--- src/rtl/instruction_dispatcher.sv ---
// -----------------------------------------------------------------------------
// instruction_dispatcher
//
// Buffers 32-bit instructions from a host in a FIFO and feeds them to the
// 4-stage core one at a time. Each issue is a single-cycle coreValid pulse.
// The instruction is then held stable until the core reports completion.
// A watchdog drops any instruction that the core never completes.
//
// Parameters
//   DEPTH        FIFO entries (power of 2, >= 2)
//   TIMEOUT      max BUSY cycles to wait for coreComplete (>= 8)
//   COUNT_WIDTH  width of the statistics counters
//
// Ports
//   clk              rising-edge clock
//   reset            synchronous, active-low reset
//   hostInstruction  instruction to enqueue
//   hostValid        host offers hostInstruction
//   hostReady        FIFO can accept (push = hostValid && hostReady)
//   coreInstruction  instruction to the core, held from ISSUE through BUSY
//   coreValid        one-cycle issue pulse to the core
//   coreComplete     completion strobe from the core (honoured only in BUSY)
//   queueCount       FIFO occupancy
//   busy             dispatcher state is not IDLE
//   timeoutFlag      sticky, set on any watchdog drop
//   issuedCount      instructions completed by the core
//   droppedCount     instructions dropped by the watchdog
//   idleCycles       cycles spent IDLE with an empty FIFO
//
// Build option
//   DISPATCH_PERF_EN  when defined, the idleCycles counter is built.
//                     When it is undefined, idleCycles is tied to zero.
// -----------------------------------------------------------------------------
module instruction_dispatcher #(
   parameter int unsigned DEPTH       = 8,
   parameter int unsigned TIMEOUT     = 16,
   parameter int unsigned COUNT_WIDTH = 32
) (
   input  logic                     clk,
   input  logic                     reset,
   input  logic [31:0]              hostInstruction,
   input  logic                     hostValid,
   output logic                     hostReady,
   output logic [31:0]              coreInstruction,
   output logic                     coreValid,
   input  logic                     coreComplete,
   output logic [$clog2(DEPTH):0]   queueCount,
   output logic                     busy,
   output logic                     timeoutFlag,
   output logic [COUNT_WIDTH-1:0]   issuedCount,
   output logic [COUNT_WIDTH-1:0]   droppedCount,
   output logic [COUNT_WIDTH-1:0]   idleCycles
);

   localparam int unsigned PW = $clog2(DEPTH);
   localparam int unsigned CW = PW + 1;
   localparam int unsigned TW = $clog2(TIMEOUT);

   localparam logic [CW-1:0] DEPTH_C    = CW'(DEPTH);
   localparam logic [TW-1:0] TIMER_LAST = TW'(TIMEOUT - 1);

   typedef enum logic [1:0] {
      IDLE  = 2'b00,
      ISSUE = 2'b01,
      BUSY  = 2'b10
   } state_e;

   // ---------------------------------------------------------------- FIFO
   logic [31:0]            mem [DEPTH];
   logic [PW-1:0]          wr_ptr_q, wr_ptr_d;
   logic [PW-1:0]          rd_ptr_q, rd_ptr_d;
   logic [CW-1:0]          count_q, count_d;

   // ---------------------------------------------------------------- FSM
   state_e                 state_q, state_d;
   logic [TW-1:0]          timer_q, timer_d;
   logic [31:0]            instr_q, instr_d;
   logic                   valid_q, valid_d;
   logic                   flag_q, flag_d;
   logic [COUNT_WIDTH-1:0] issued_q, issued_d;
   logic [COUNT_WIDTH-1:0] dropped_q, dropped_d;

   logic push;
   logic pop;

   assign hostReady = (count_q < DEPTH_C);
   assign push      = hostValid && hostReady;
   // Dequeue happens only when the FSM leaves IDLE to issue the head entry.
   assign pop       = (state_q == IDLE) && (count_q != '0);

   always_comb begin
      wr_ptr_d = wr_ptr_q;
      rd_ptr_d = rd_ptr_q;
      count_d  = count_q;
      if (push) begin
         wr_ptr_d = wr_ptr_q + PW'(1);
      end
      if (pop) begin
         rd_ptr_d = rd_ptr_q + PW'(1);
      end
      case ({push, pop})
         2'b10:   count_d = count_q + CW'(1);
         2'b01:   count_d = count_q - CW'(1);
         default: count_d = count_q;
      endcase
   end

   always_ff @(posedge clk) begin
      if (push) begin
         mem[wr_ptr_q] <= hostInstruction;
      end
   end

   // Next-state and registered-output logic. coreValid_q is set on the
   // IDLE->ISSUE transition, so the pulse coincides exactly with ISSUE.
   always_comb begin
      state_d   = state_q;
      timer_d   = timer_q;
      instr_d   = instr_q;
      valid_d   = 1'b0;
      flag_d    = flag_q;
      issued_d  = issued_q;
      dropped_d = dropped_q;
      case (state_q)
         IDLE: begin
            if (pop) begin
               instr_d = mem[rd_ptr_q];
               valid_d = 1'b1;
               state_d = ISSUE;
            end
         end
         ISSUE: begin
            timer_d = '0;
            state_d = BUSY;
         end
         BUSY: begin
            timer_d = timer_q + TW'(1);
            // Completion wins over the watchdog when both land in the same cycle.
            if (coreComplete) begin
               issued_d = issued_q + COUNT_WIDTH'(1);
               state_d  = IDLE;
            end else if (timer_q == TIMER_LAST) begin
               dropped_d = dropped_q + COUNT_WIDTH'(1);
               flag_d    = 1'b1;
               state_d   = IDLE;
            end
         end
         default: begin
            state_d = IDLE;
         end
      endcase
   end

   always_ff @(posedge clk) begin
      if (!reset) begin
         wr_ptr_q  <= '0;
         rd_ptr_q  <= '0;
         count_q   <= '0;
         state_q   <= IDLE;
         timer_q   <= '0;
         instr_q   <= '0;
         valid_q   <= 1'b0;
         flag_q    <= 1'b0;
         issued_q  <= '0;
         dropped_q <= '0;
      end else begin
         wr_ptr_q  <= wr_ptr_d;
         rd_ptr_q  <= rd_ptr_d;
         count_q   <= count_d;
         state_q   <= state_d;
         timer_q   <= timer_d;
         instr_q   <= instr_d;
         valid_q   <= valid_d;
         flag_q    <= flag_d;
         issued_q  <= issued_d;
         dropped_q <= dropped_d;
      end
   end

   assign coreInstruction = instr_q;
   assign coreValid       = valid_q;
   assign queueCount      = count_q;
   assign busy            = (state_q != IDLE);
   assign timeoutFlag     = flag_q;
   assign issuedCount     = issued_q;
   assign droppedCount    = dropped_q;

`ifdef DISPATCH_PERF_EN
   logic [COUNT_WIDTH-1:0] idle_q, idle_d;

   always_comb begin
      idle_d = idle_q;
      if ((state_q == IDLE) && (count_q == '0)) begin
         idle_d = idle_q + COUNT_WIDTH'(1);
      end
   end

   always_ff @(posedge clk) begin
      if (!reset) begin
         idle_q <= '0;
      end else begin
         idle_q <= idle_d;
      end
   end

   assign idleCycles = idle_q;
`else
   assign idleCycles = '0;
`endif

endmodule

--- config.mk ---
export PLATFORM = ihp-sg13g2
export DESIGN_NAME = instruction_dispatcher
export DESIGN_NICKNAME = d
export VERILOG_FILES = /design/src/rtl/instruction_dispatcher.sv
export SDC_FILE = /design/constraint.sdc
export NUM_CORES = 1
export LEC_CHECK = 0
export ABC_CLOCK_PERIOD_IN_PS = 1700
export BUFFER_PORTS_ARGS = -buffer_cell sg13g2_buf_2
export CORE_UTILIZATION = 59
export DETAILED_ROUTE_END_ITERATION = 7
export PLACE_DENSITY = 0.82
export SLEW_MARGIN = 20
export SYNTH_ARGS = -nofsm -noshare
export SYNTH_HDL_FRONTEND = slang
export SYNTH_SLANG_ARGS = --single-unit
export TNS_END_PERCENT = 50
--- constraint.sdc ---
create_clock -name clk -period 1.7 [get_ports clk]
set_clock_uncertainty 0.05 [all_clocks]
set_input_delay 0.085 -clock clk [delete_from_list [all_inputs] [get_ports clk]]
set_output_delay 0.085 -clock clk [all_outputs]
set_load 0.02 [all_outputs]
Yosys cells after proc, flatten, opt, wreduce, memory -nomap -nowiden

Memories as Yosys holds them, arrays and structs flattened. A register that Yosys moved wholly into a read port is not among the register bits.
Cells that the tools add are included.
W data, S select, Z words.

Equal/unequal tests: 7
Order comparisons: 1
Add/subtract/negate cells: 7
Bitwise logic cells: 1
Reduce and logical (&&, ||, !) cells: 13
Multiplexer cells: 9

Operators by type and width:

| kind                    | count |
|---|---|
| $add A32 B1 Y32 const B | 2 |
| $pmux W4 S2             | 2 |
| $add A4 B1 Y4 const B   | 2 |
| $reduce_and A2 Y1       | 4 |
| $add A3 B1 Y3 const B   | 2 |
| $mux W2                 | 3 |
| $pmux W2 S3             | 1 |
| $reduce_bool A2 Y1      | 3 |
| $eq A2 B1 Y1 const B    | 2 |
| $eq A2 B2 Y1 const B    | 2 |
| $eq A4 B4 Y1 const B    | 1 |
| $lt A4 B4 Y1 const B    | 1 |
| $reduce_bool A4 Y1      | 1 |
| $sub A4 B1 Y4 const B   | 1 |
| $mux W1                 | 3 |
| $ne A3 B3 Y1 const B    | 1 |
| $reduce_and A3 Y1       | 1 |
| $logic_and A1 B1 Y1     | 2 |
| $logic_not A2 Y1        | 1 |
| $ne A2 B2 Y1 const B    | 1 |
| $logic_not A1 Y1        | 1 |
| $not A1 Y1              | 1 |

Logic and storage cells: 48
Memories kept: 1
Bits in writable memories: 256
Bits of input ports: 36
Output and inout port bits: 136
Bits in registers: 82

Memory list:

| name | words | width | rd ports | clocked after Yosys merged registers in | wr ports | RTL line | source |
|---|---|---|---|---|---|---|---|
| mem  | 8     | 32    | 1        | 1                                       | 1        | 69       | `logic [31:0] mem [DEPTH];` |

Depth between registers and ports, before layout

Gate-level depths: netlist of the first run.

Word-level depth: 4
Depth in mapped cells: 9
Depth with buffers taken out: 6

Worst setup path before layout of the first run

OpenSTA, ideal clock, no wires.

Path kind: register to register
Start point: register issued_q[6] (netlist: issuedCount[6])
End point: register issued_q[31] (netlist: issuedCount[31])
Stages on the path, launching flop included: 9
Data arrival time: 1.230 ns
Buffers on the path: 3
Period minus slack after synthesis: 1.397 ns
Library setup time: 0.118 ns
Setup slack: 0.303 ns
Data required time: 1.532 ns
Cells stage by stage: dfrbpq_1 buf_8 and4_1 buf_2 nand4_1 buf_1 nor4_2 nand4_1 mux2_1

Word-level cells in the longest chain between the ends: 1

Ends and longest elaborated chain:

| item                   | RTL line | source |
|---|---|---|
| from (decl)            | 80       | `logic [COUNT_WIDTH-1:0] issued_q, issued_d;` |
| from (signal assigned) | 175      | `issued_q <= issued_d;` |
| $add A32 B1 Y32        | 140      | `issued_d = issued_q + COUNT_WIDTH'(1);` |

No other way between the ends.
A chain may end at the register's enable or synchronous reset.

Worst setup path in the final report of the first run

Start point: register state_q[1]
End point: register instr_q[23] (netlist: coreInstruction[23]) (read register of mem)

Word-level cells in the longest chain between the ends: 3

Ends and longest elaborated chain:

| item                                   | RTL line | source |
|---|---|---|
| from (decl)                            | 75       | `state_e state_q, state_d;` |
| from (signal assigned)                 | 170      | `state_q <= state_d;` |
| $logic_not A2 Y1 (*)                   | 89, 124  |  |
| $logic_and A1 B1 Y1                    | 89       | `assign pop = (state_q == IDLE) && (count_q != '0);` |
| $reduce_and A2 Y1 (no source line) (*) | n/a      |  |
| to (decl)                              | 77       | `logic [31:0] instr_q, instr_d;` |

Every way passes the cells marked *; elsewhere a longest branch is shown, timed or not.

==> results of run 1 <==
## area by class of cell
cell class,instances,share of cell area
Sequential cell,370,0.473
Multi-Input combinational cell,784,0.306
Timing Repair Buffer,304,0.0781
Tie cell,402,0.0761
Clock buffer,58,0.0635
Inverter,24,0.00345
## kinds of logic (layout without fill, tap and decap cells)
group / count (synthesis) / in the layout / synth area share
DFF: 370 / 370 / 0.578
muxes: 322 / 322 / 0.227
buffers and inverters: 193 / 386 / 0.0482
other: 2 / 402 / 0.000463
AOI/OAI and AO/OA: 136 / 136 / 0.0397
and+or+nand+nor: 268 / 268 / 0.0805
xor gates and xnor gates: 58 / 58 / 0.0268
## what timing repair did
item,in CTS,in global routing
endpoints found under the setup margin,0,2
hold buffers,33,0
resized for setup,0,1
hold endpoints to repair,259,0
setup buffers,0,0
## sequential cells by signal (all words and copies together), names as in the netlist
register         flops
mem                256
timeoutFlag          1
wr_ptr_q             3
issuedCount         32
coreValid            1
droppedCount        32
rd_ptr_q             3
queueCount           4
coreInstruction     32
timer_q              4
state_q              2
## cell usage after synthesis (all sizes together)
master	n	share of area
dfrbpq	370	0.58
mux2	258	0.15
buf	169	0.044
o21ai	83	0.024
nor2	70	0.016
mux4	64	0.078
a21oi	49	0.014
xnor2	45	0.021
nand2b	33	0.0095
nand2	26	0.0060
nand3	25	0.0072
inv	24	0.0042
nor3	22	0.0071
nand4	20	0.0069
nor4	19	0.0076
and2	17	0.0049
xor2	13	0.0060
and4	10	0.0046
or3	10	0.0040
nand3b	5	0.0020
and3	4	0.0016
nor2b	4	0.0014
a21o	2	0.00081
a22oi	2	0.00069
or2	2	0.00058
or4	1	0.00046
tiehi	1	0.00023
tielo	1	0.00023
## layer usage
metal	up-vias	GRT usage
Metal1	5869	-
Metal2	5133	0.256
Metal3	186	0.153
Metal4	0	0.000366
Metal5	-	0
## worst paths after layout
| check | endpoint | cells after the start | slack [ps] | startpoint |
|---|---|---|---|---|
| min reg2reg | mem[1][14] | 1 | 260 | mem[1][14] |
| min | queueCount[3] | 3 | 20 | reset |
| max | coreInstruction[23] | 9 | 170 | state_q[1] |
| max reg2reg | coreInstruction[23] | 9 | 170 | state_q[1] |
## worst register-to-register path: cells and delay by family, from the launching register on
family          cells  stage delay [ps]
flops               1              170
compound gates      2              190
simple gates        2              330
buf+inv             5              670
## power groups by stage
stage	sequential [mW]	combinational, mW	clock [mW]
finish	14.7	4.64	7.00
global route	14.9	5.01	7.33
CTS	14.7	4.64	7.03
detailed placement	14.8	4.54	0
global placement	14.8	4.42	0
floorplan	14.7	3.37	0
## stage by stage
| stage | worst slack [ps] | hold slack (ps) | total power [mW] | std cells |
|---|---|---|---|---|
| 5_1_grt | 40.3 | 19.9 | 27.2 | 1942 |
| 4_1_cts | 164 | 11.5 | 26.4 | 1942 |
| 2_1_floorplan | 303 | 179 | 18.1 | 1749 |
| 3_3_place_gp | 263 | 258 | 19.2 | 1851 |
| 6_report | 175 | 22.4 | 26.4 | 1942 |
| 3_5_place_dp | 198 | 259 | 19.4 | 1851 |
==> run metrics, run 1 <==
Clock Power Share 0.265; unrepaired setup endpoints after global routing no; cell row count 60; Filler cells 2,095; Pint 21.2 mW; max layer used Metal4; most frequent cells in the layout 370 x dfrbpq_1, 370 x tiehi, 258 x mux2_1, 170 x buf_2, 86 x buf_1; NumNets Final 1,978; WL Metal4 979 um; CP Class reg2reg; Routed WL per cell 28.1 um; Clk Latency, worst-skew pair 320 ps; Max stage delay on crit path 200 ps; total grt overflow 0; static leakage 1140 nW; Initial Utilization 0.602; GRT Total Usage 0.0998; Max transition margin 0.835; Yosys cell types 35; placed standard-cell area 35,400 um2; IO Port Bufs 139; critical path's top delay family buffers and inverters; Reg power frac 0.559; routability cong. 0.477; Buf+Inv Stages, Crit Path 5; CTS buffer count 56; die area 70,600 um2; largest net degree at the start of global routing 9; register area 18,100 um2; Metal3 WL post-DR 23.7 mm; crit path time final 1530 ps; first-pass GRT wire length 84.4 mm; post-route clock period utilization 0.897; worst hold path class in2reg; Post-Syn Area 31,400 um2; final setup vio count 0; vias in the first global route 11,867; Avg Cell Area, Syn 23.3 um2; share of layout cells above drive strength 1 0.131; worst path arrival time 1670 ps; Core Box Area 52,100 um2; Peak Freq 656 MHz; vias after detailed routing 11,188; max-fanout violation count 0; DR iter-0 viols 488; Post-DP HPWL 41.0 mm; design area 38,300 um2; Power Density 688 nW/um2; CP required 1840 ps; WL Metal2 29.9 mm; status finished clean; Die Span Y 266 um; register area share after synthesis 0.578; element type at the critical path end flop; H-tree levels 3; Slowest cell on crit path nor2_1; clock transition at the registers of the reported paths 30 ps; Residual DRC 0; Top-Level Pins 172; initial antenna violation count 0; multi-input logic area 11,700 um2; NetSw 5.14 mW; synthesized flop and latch total 370; switching share of total power 0.195; DIE WIDTH 266 um; Antenna Cells 0; final hold viol count 0; CTS tree done; setup TNS 0 ps; worst slew pin tran 415 ps; combinational power share 0.176; Clock Tree Buf Depth 3; final WL 54.6 mm; Ys Warns 1; Antenna Nets Post-Route 0; first-pass detailed-route iteration total 5; Mapped Cells 1,349; root buf cell buf_8; Area Overhead vs Synth 22.2%; Taps Inserted 0; Sink Count 370; count of pins over their slew limit 0; crit start category flop; post-route core utilization 0.735; worst-path fanout max 8; max cap viols 0; vias per cell 5.76; maximum vdd ir drop 22,700 uV; Cell Chain, Critical Path buf_1 > nor2_1 > inv_2 > nor2_1 > buf_8 > buf_4 > buf_1 > o21ai_1 > a21oi_1
No activity file was read; power rests on OpenSTA's default activity.
==> run 2: changes to the inputs <==
--- a/config.mk
+++ b/config.mk
@@ -10,6 +10,7 @@
 export CORE_UTILIZATION = 59
 export DETAILED_ROUTE_END_ITERATION = 7
 export PLACE_DENSITY = 0.82
+export RECOVER_POWER = 50
 export SLEW_MARGIN = 20
 export SYNTH_ARGS = -nofsm -noshare
 export SYNTH_HDL_FRONTEND = slang
==> run metrics, run 2 (same netlist as run 1, synthesis figures left out) <==
element type at the critical path end flop; Pint 21.2 mW; Cell Chain, Critical Path nor2b_1 > buf_1 > nand3_1 > nor3_1 > nand3_1 > a21oi_1; combinational power share 0.174; post-route clock period utilization 0.914; most frequent cells in the layout 370 x dfrbpq_1, 370 x tiehi, 258 x mux2_1, 194 x buf_1, 83 x o21ai_1; IO Port Bufs 139; routability cong. 0.477; clock transition at the registers of the reported paths 30 ps; Residual DRC 0; GRT Total Usage 0.0998; worst hold path class in2reg; Slowest cell on crit path nand3_1; worst path arrival time 1690 ps; die area 70,600 um2; status finished clean; total grt overflow 0; final hold viol count 0; Clock Tree Buf Depth 3; max-fanout violation count 0; initial antenna violation count 0; maximum vdd ir drop 10,500 uV; Clk Latency, worst-skew pair 320 ps; placed standard-cell area 35,400 um2; worst-path fanout max 8; Tot Pwr 26.3 mW; first-pass detailed-route iteration total 4; final WL 54.5 mm; number of flip-flops in the largest register 256; crit-path most repeated cell nand3_1; root buf cell buf_8; Peak Freq 643 MHz; vias per cell 5.78; setup TNS 0 ps; H-tree levels 3; Area Overhead vs Synth 21.4%; max cap viols 0; crit start category flop; Antenna Cells 0; design area 38,100 um2; NumNets Final 1,978; Sink Count 370; Antenna Nets Post-Route 0; NetSw 5.14 mW; vias in the first global route 11,867; CP Class reg2reg; Max transition margin 0.833; Max stage delay on crit path 280 ps; CP required 1840 ps; Top-Level Pins 172; count of pins over their slew limit 0; register area 18,100 um2; Initial Utilization 0.602; Routed WL per cell 28.1 um; static leakage 1140 nW; unrepaired setup endpoints after global routing no; CTS buffer count 56; DIE WIDTH 266 um; Reg power frac 0.560; largest net degree at the start of global routing 9; switching share of total power 0.195; cell row count 60; vias after detailed routing 11,220; Reg with most FFs mem; Die Span Y 266 um; share of layout cells above drive strength 1 0.0721; CTS tree done; Taps Inserted 0; first-pass GRT wire length 84.4 mm; Clock Power Share 0.266; multi-input logic area 11,700 um2; critical path's top delay family simple AND/OR/NAND/NOR gates; final setup vio count 0; Post-DP HPWL 41.0 mm; Buf+Inv Stages, Crit Path 1; Filler cells 2,158; crit path time final 1550 ps; worst slew pin tran 418 ps; DR iter-0 viols 520; Core Box Area 52,100 um2; Power Density 691 nW/um2
==> run 2: changes by cell type in the layout (fill, tap and decap cells not counted) <==
cell,previous run,this run
nor4_1,16,19
nor3_1,19,20
nor2b_2,2,1
buf_2,170,62
nor2_1,68,69
nor2_2,2,1
nor4_2,3,0
nor3_2,3,2
nor2b_1,2,3
buf_1,86,194
==> run 2: layout make-up <==
type / count / area share
Clock buffer: 58 / 0.0639
Inverter: 24 / 0.00348
Multi-Input combinational cell: 784 / 0.307
Sequential cell: 370 / 0.476
Tie cell: 402 / 0.0766
Timing Repair Buffer: 304 / 0.0735
==> run 2: metal layers <==
metal	share of wire	vias up	GRT usage	routed length, um
Metal2	0.55	5168	0.256	29800
Metal5	0.00072	-	0	39
Metal4	0.020	4	0.000366	1070
Metal1	-	5870	-	-
Metal3	0.43	178	0.153	23600
==> run 2: power groups by stage <==
stage	sequential [mW]	clock (mW)	combinational (mW)
final	14.7	7.00	4.58
after global routing	14.9	7.33	4.94
after CTS	14.7	7.03	4.64
after detailed placement	14.8	0	4.54
after global placement	14.8	0	4.42
after floorplan	14.7	0	3.37
==> run 2: worst reg2reg max path, stage by stage, from the launching register on <==
cell	delay, ps
dfrbpq_1	240
nor2b_1	210
buf_1	160
nand3_1	280
nor3_1	260
nand3_1	140
a21oi_1	90
==> run 2: per-stage QoR <==
step / utilization / hold slack, ps / instances / setup WS, ps
after global routing: 0.731 / 19.9 / 1942 / 25.1
after global placement: 0.678 / 258 / 1851 / 263
after CTS: 0.735 / 11.5 / 1942 / 164
after floorplan: - / 179 / 1749 / 303
final: 0.731 / 20.0 / 1942 / 146
after detailed placement: 0.678 / 259 / 1851 / 198
==> run 2: path summary, 6_finish.rpt <==
kind,from,end,slack [ps],depth (start not counted)
hold / removal,reset,queueCount[3],20,3
setup / recovery,state_q[0],issuedCount[26],150,6
hold reg to reg,mem[2][19],mem[2][19],270,1
setup reg to reg,state_q[0],issuedCount[26],150,6
==> run 2: repair_timing <==
action,CTS,global route
setup buffers,0,0
hold buffers,33,0
resized for setup,0,1
hold endpoints to repair,259,0
setup endpoints to repair,0,2
==> run 3: changes to the inputs <==
--- a/config.mk
+++ b/config.mk
@@ -7,7 +7,9 @@
 export LEC_CHECK = 0
 export ABC_CLOCK_PERIOD_IN_PS = 1700
 export BUFFER_PORTS_ARGS = -buffer_cell sg13g2_buf_2
-export CORE_UTILIZATION = 59
+export CELL_PAD_IN_SITES_DETAIL_PLACEMENT = 0
+export CELL_PAD_IN_SITES_GLOBAL_PLACEMENT = 1
+export CORE_UTILIZATION = 50
 export DETAILED_ROUTE_END_ITERATION = 7
 export PLACE_DENSITY = 0.82
 export RECOVER_POWER = 50
==> constraint.sdc (replaced) <==
create_clock -name clk -period 1.7 [get_ports clk]
set_clock_uncertainty 0.05 [all_clocks]
set_input_delay 0.425 -clock clk [delete_from_list [all_inputs] [get_ports clk]]
set_output_delay 0.425 -clock clk [all_outputs]
set_load 0.02 [all_outputs]
==> run metrics, run 3 (same netlist as run 1, synthesis figures left out) <==
status finished clean; Residual DRC 0; Clk Latency, worst-skew pair 330 ps; maximum vdd ir drop 11,000 uV; Reg with most FFs mem; vias in the first global route 11,769; setup TNS 0 ps; die area 81,500 um2; worst hold path class reg2reg; number of flip-flops in the largest register 256; critical path's top delay family buffers and inverters; first-pass detailed-route iteration total 4; switching share of total power 0.194; IO Port Bufs 139; postcts setup bufs 0; Sink Count 370; Antenna Cells 0; root buf cell buf_8; max-fanout violation count 0; Max stage delay on crit path 320 ps; final hold viol count 0; Tot Pwr 26.2 mW; first-pass GRT wire length 82.7 mm; Reg power frac 0.563; GRT Total Usage 0.0848; Die Span Y 286 um; Clock Power Share 0.268; CTS tree done; initial antenna violation count 0; combinational power share 0.170; Cell Chain, Critical Path nand2b_1 > nor4_1 > buf_1 > buf_4 > mux2_1; post-route core utilization 0.613; worst slew pin tran 329 ps; placed standard-cell area 35,700 um2; NetSw 5.08 mW; Top-Level Pins 172; Hold WS 264 ps; Peak Freq 631 MHz; post-route clock period utilization 0.933; worst path arrival time 1730 ps; vias after detailed routing 10,697; Antenna Nets Post-Route 0; static leakage 1720 nW; largest net degree at the start of global routing 9; max cap viols 0; Taps Inserted 0; Pint 21.1 mW; clock transition at the registers of the reported paths 30 ps; most frequent cells in the layout 370 x dfrbpq_1, 370 x tiehi, 258 x mux2_1, 194 x buf_1, 83 x o21ai_1; DIE WIDTH 286 um; CP required 1850 ps; Max transition margin 0.869; NumNets Final 1,952; Routed WL per cell 27.8 um; cell row count 65; total grt overflow 0; Resized Gates After CTS 0; unrepaired setup endpoints after global routing no; crit start category flop; final cell count without fillers 1,916; worst-path fanout max 6; Slowest cell on crit path buf_1; DR iter-0 viols 407; final setup vio count 0; Buf+Inv Stages, Crit Path 2; Area Overhead vs Synth 19.9%; share of layout cells above drive strength 1 0.0757; final worst setup slack 114 ps; Place WS 73.3 ps; Initial Utilization 0.511; Placed Instances 1,858; count of pins over their slew limit 0; H-tree levels 3; crit path time final 1590 ps; Post-DP HPWL 40.0 mm; CTS buffer count 56; Power Density 696 nW/um2; vias per cell 5.58; final WL 53.2 mm; Clock Tree Buf Depth 3; routability cong. 0.471; CP Class reg2reg; Core Box Area 61,400 um2; design area 37,600 um2; Post-CTS Hold Buffers 0; element type at the critical path end flop
==> run 3: path summary, 6_finish.rpt <==
kind | cells past startpoint | end | slack [ps] | startpoint
worst min-delay path | 1 | mem[6][3] | 260 | mem[6][3]
worst max register to register | 5 | mem[2][15] | 110 | queueCount[3]
worst min register to register | 1 | mem[6][3] | 260 | mem[6][3]
worst max-delay path | 5 | mem[2][15] | 110 | queueCount[3]
==> run 3: final cells by class <==
type	instances	area (um2)
Fill cell	2997	23800
Sequential cell	370	18100
Multi-Input combinational cell	784	11700
Tie cell	402	2920
Clock buffer	58	2430
Timing Repair Buffer	278	2350
Inverter	24	131
==> run 3: worst reg2reg max path: cells and delay by family, from the launching register on <==
kind,cells,stage delay (ps)
buf+inv,2,530
simple gates,2,480
flops,1,250
mux,1,170
==> run 3: power by group through the flow <==
stage               clock network [mW]  logic [mW]  registers [mW]
global route                      7.39        4.83            14.9
global placement                     0        4.44            14.8
floorplan                            0        3.37            14.7
finish                            7.01        4.44            14.7
detailed placement                   0        4.52            14.9
CTS                               7.09        4.55            14.8
==> run 3: layer usage <==
| metal | track usage | vias to the layer above | routed length, um |
|---|---|---|---|
| Metal1 | - | 5830 | - |
| Metal2 | 0.199 | 4823 | 27900 |
| Metal3 | 0.145 | 44 | 24900 |
| Metal4 | 0.000105 | 0 | 380 |
| Metal5 | 0 | - | 0 |
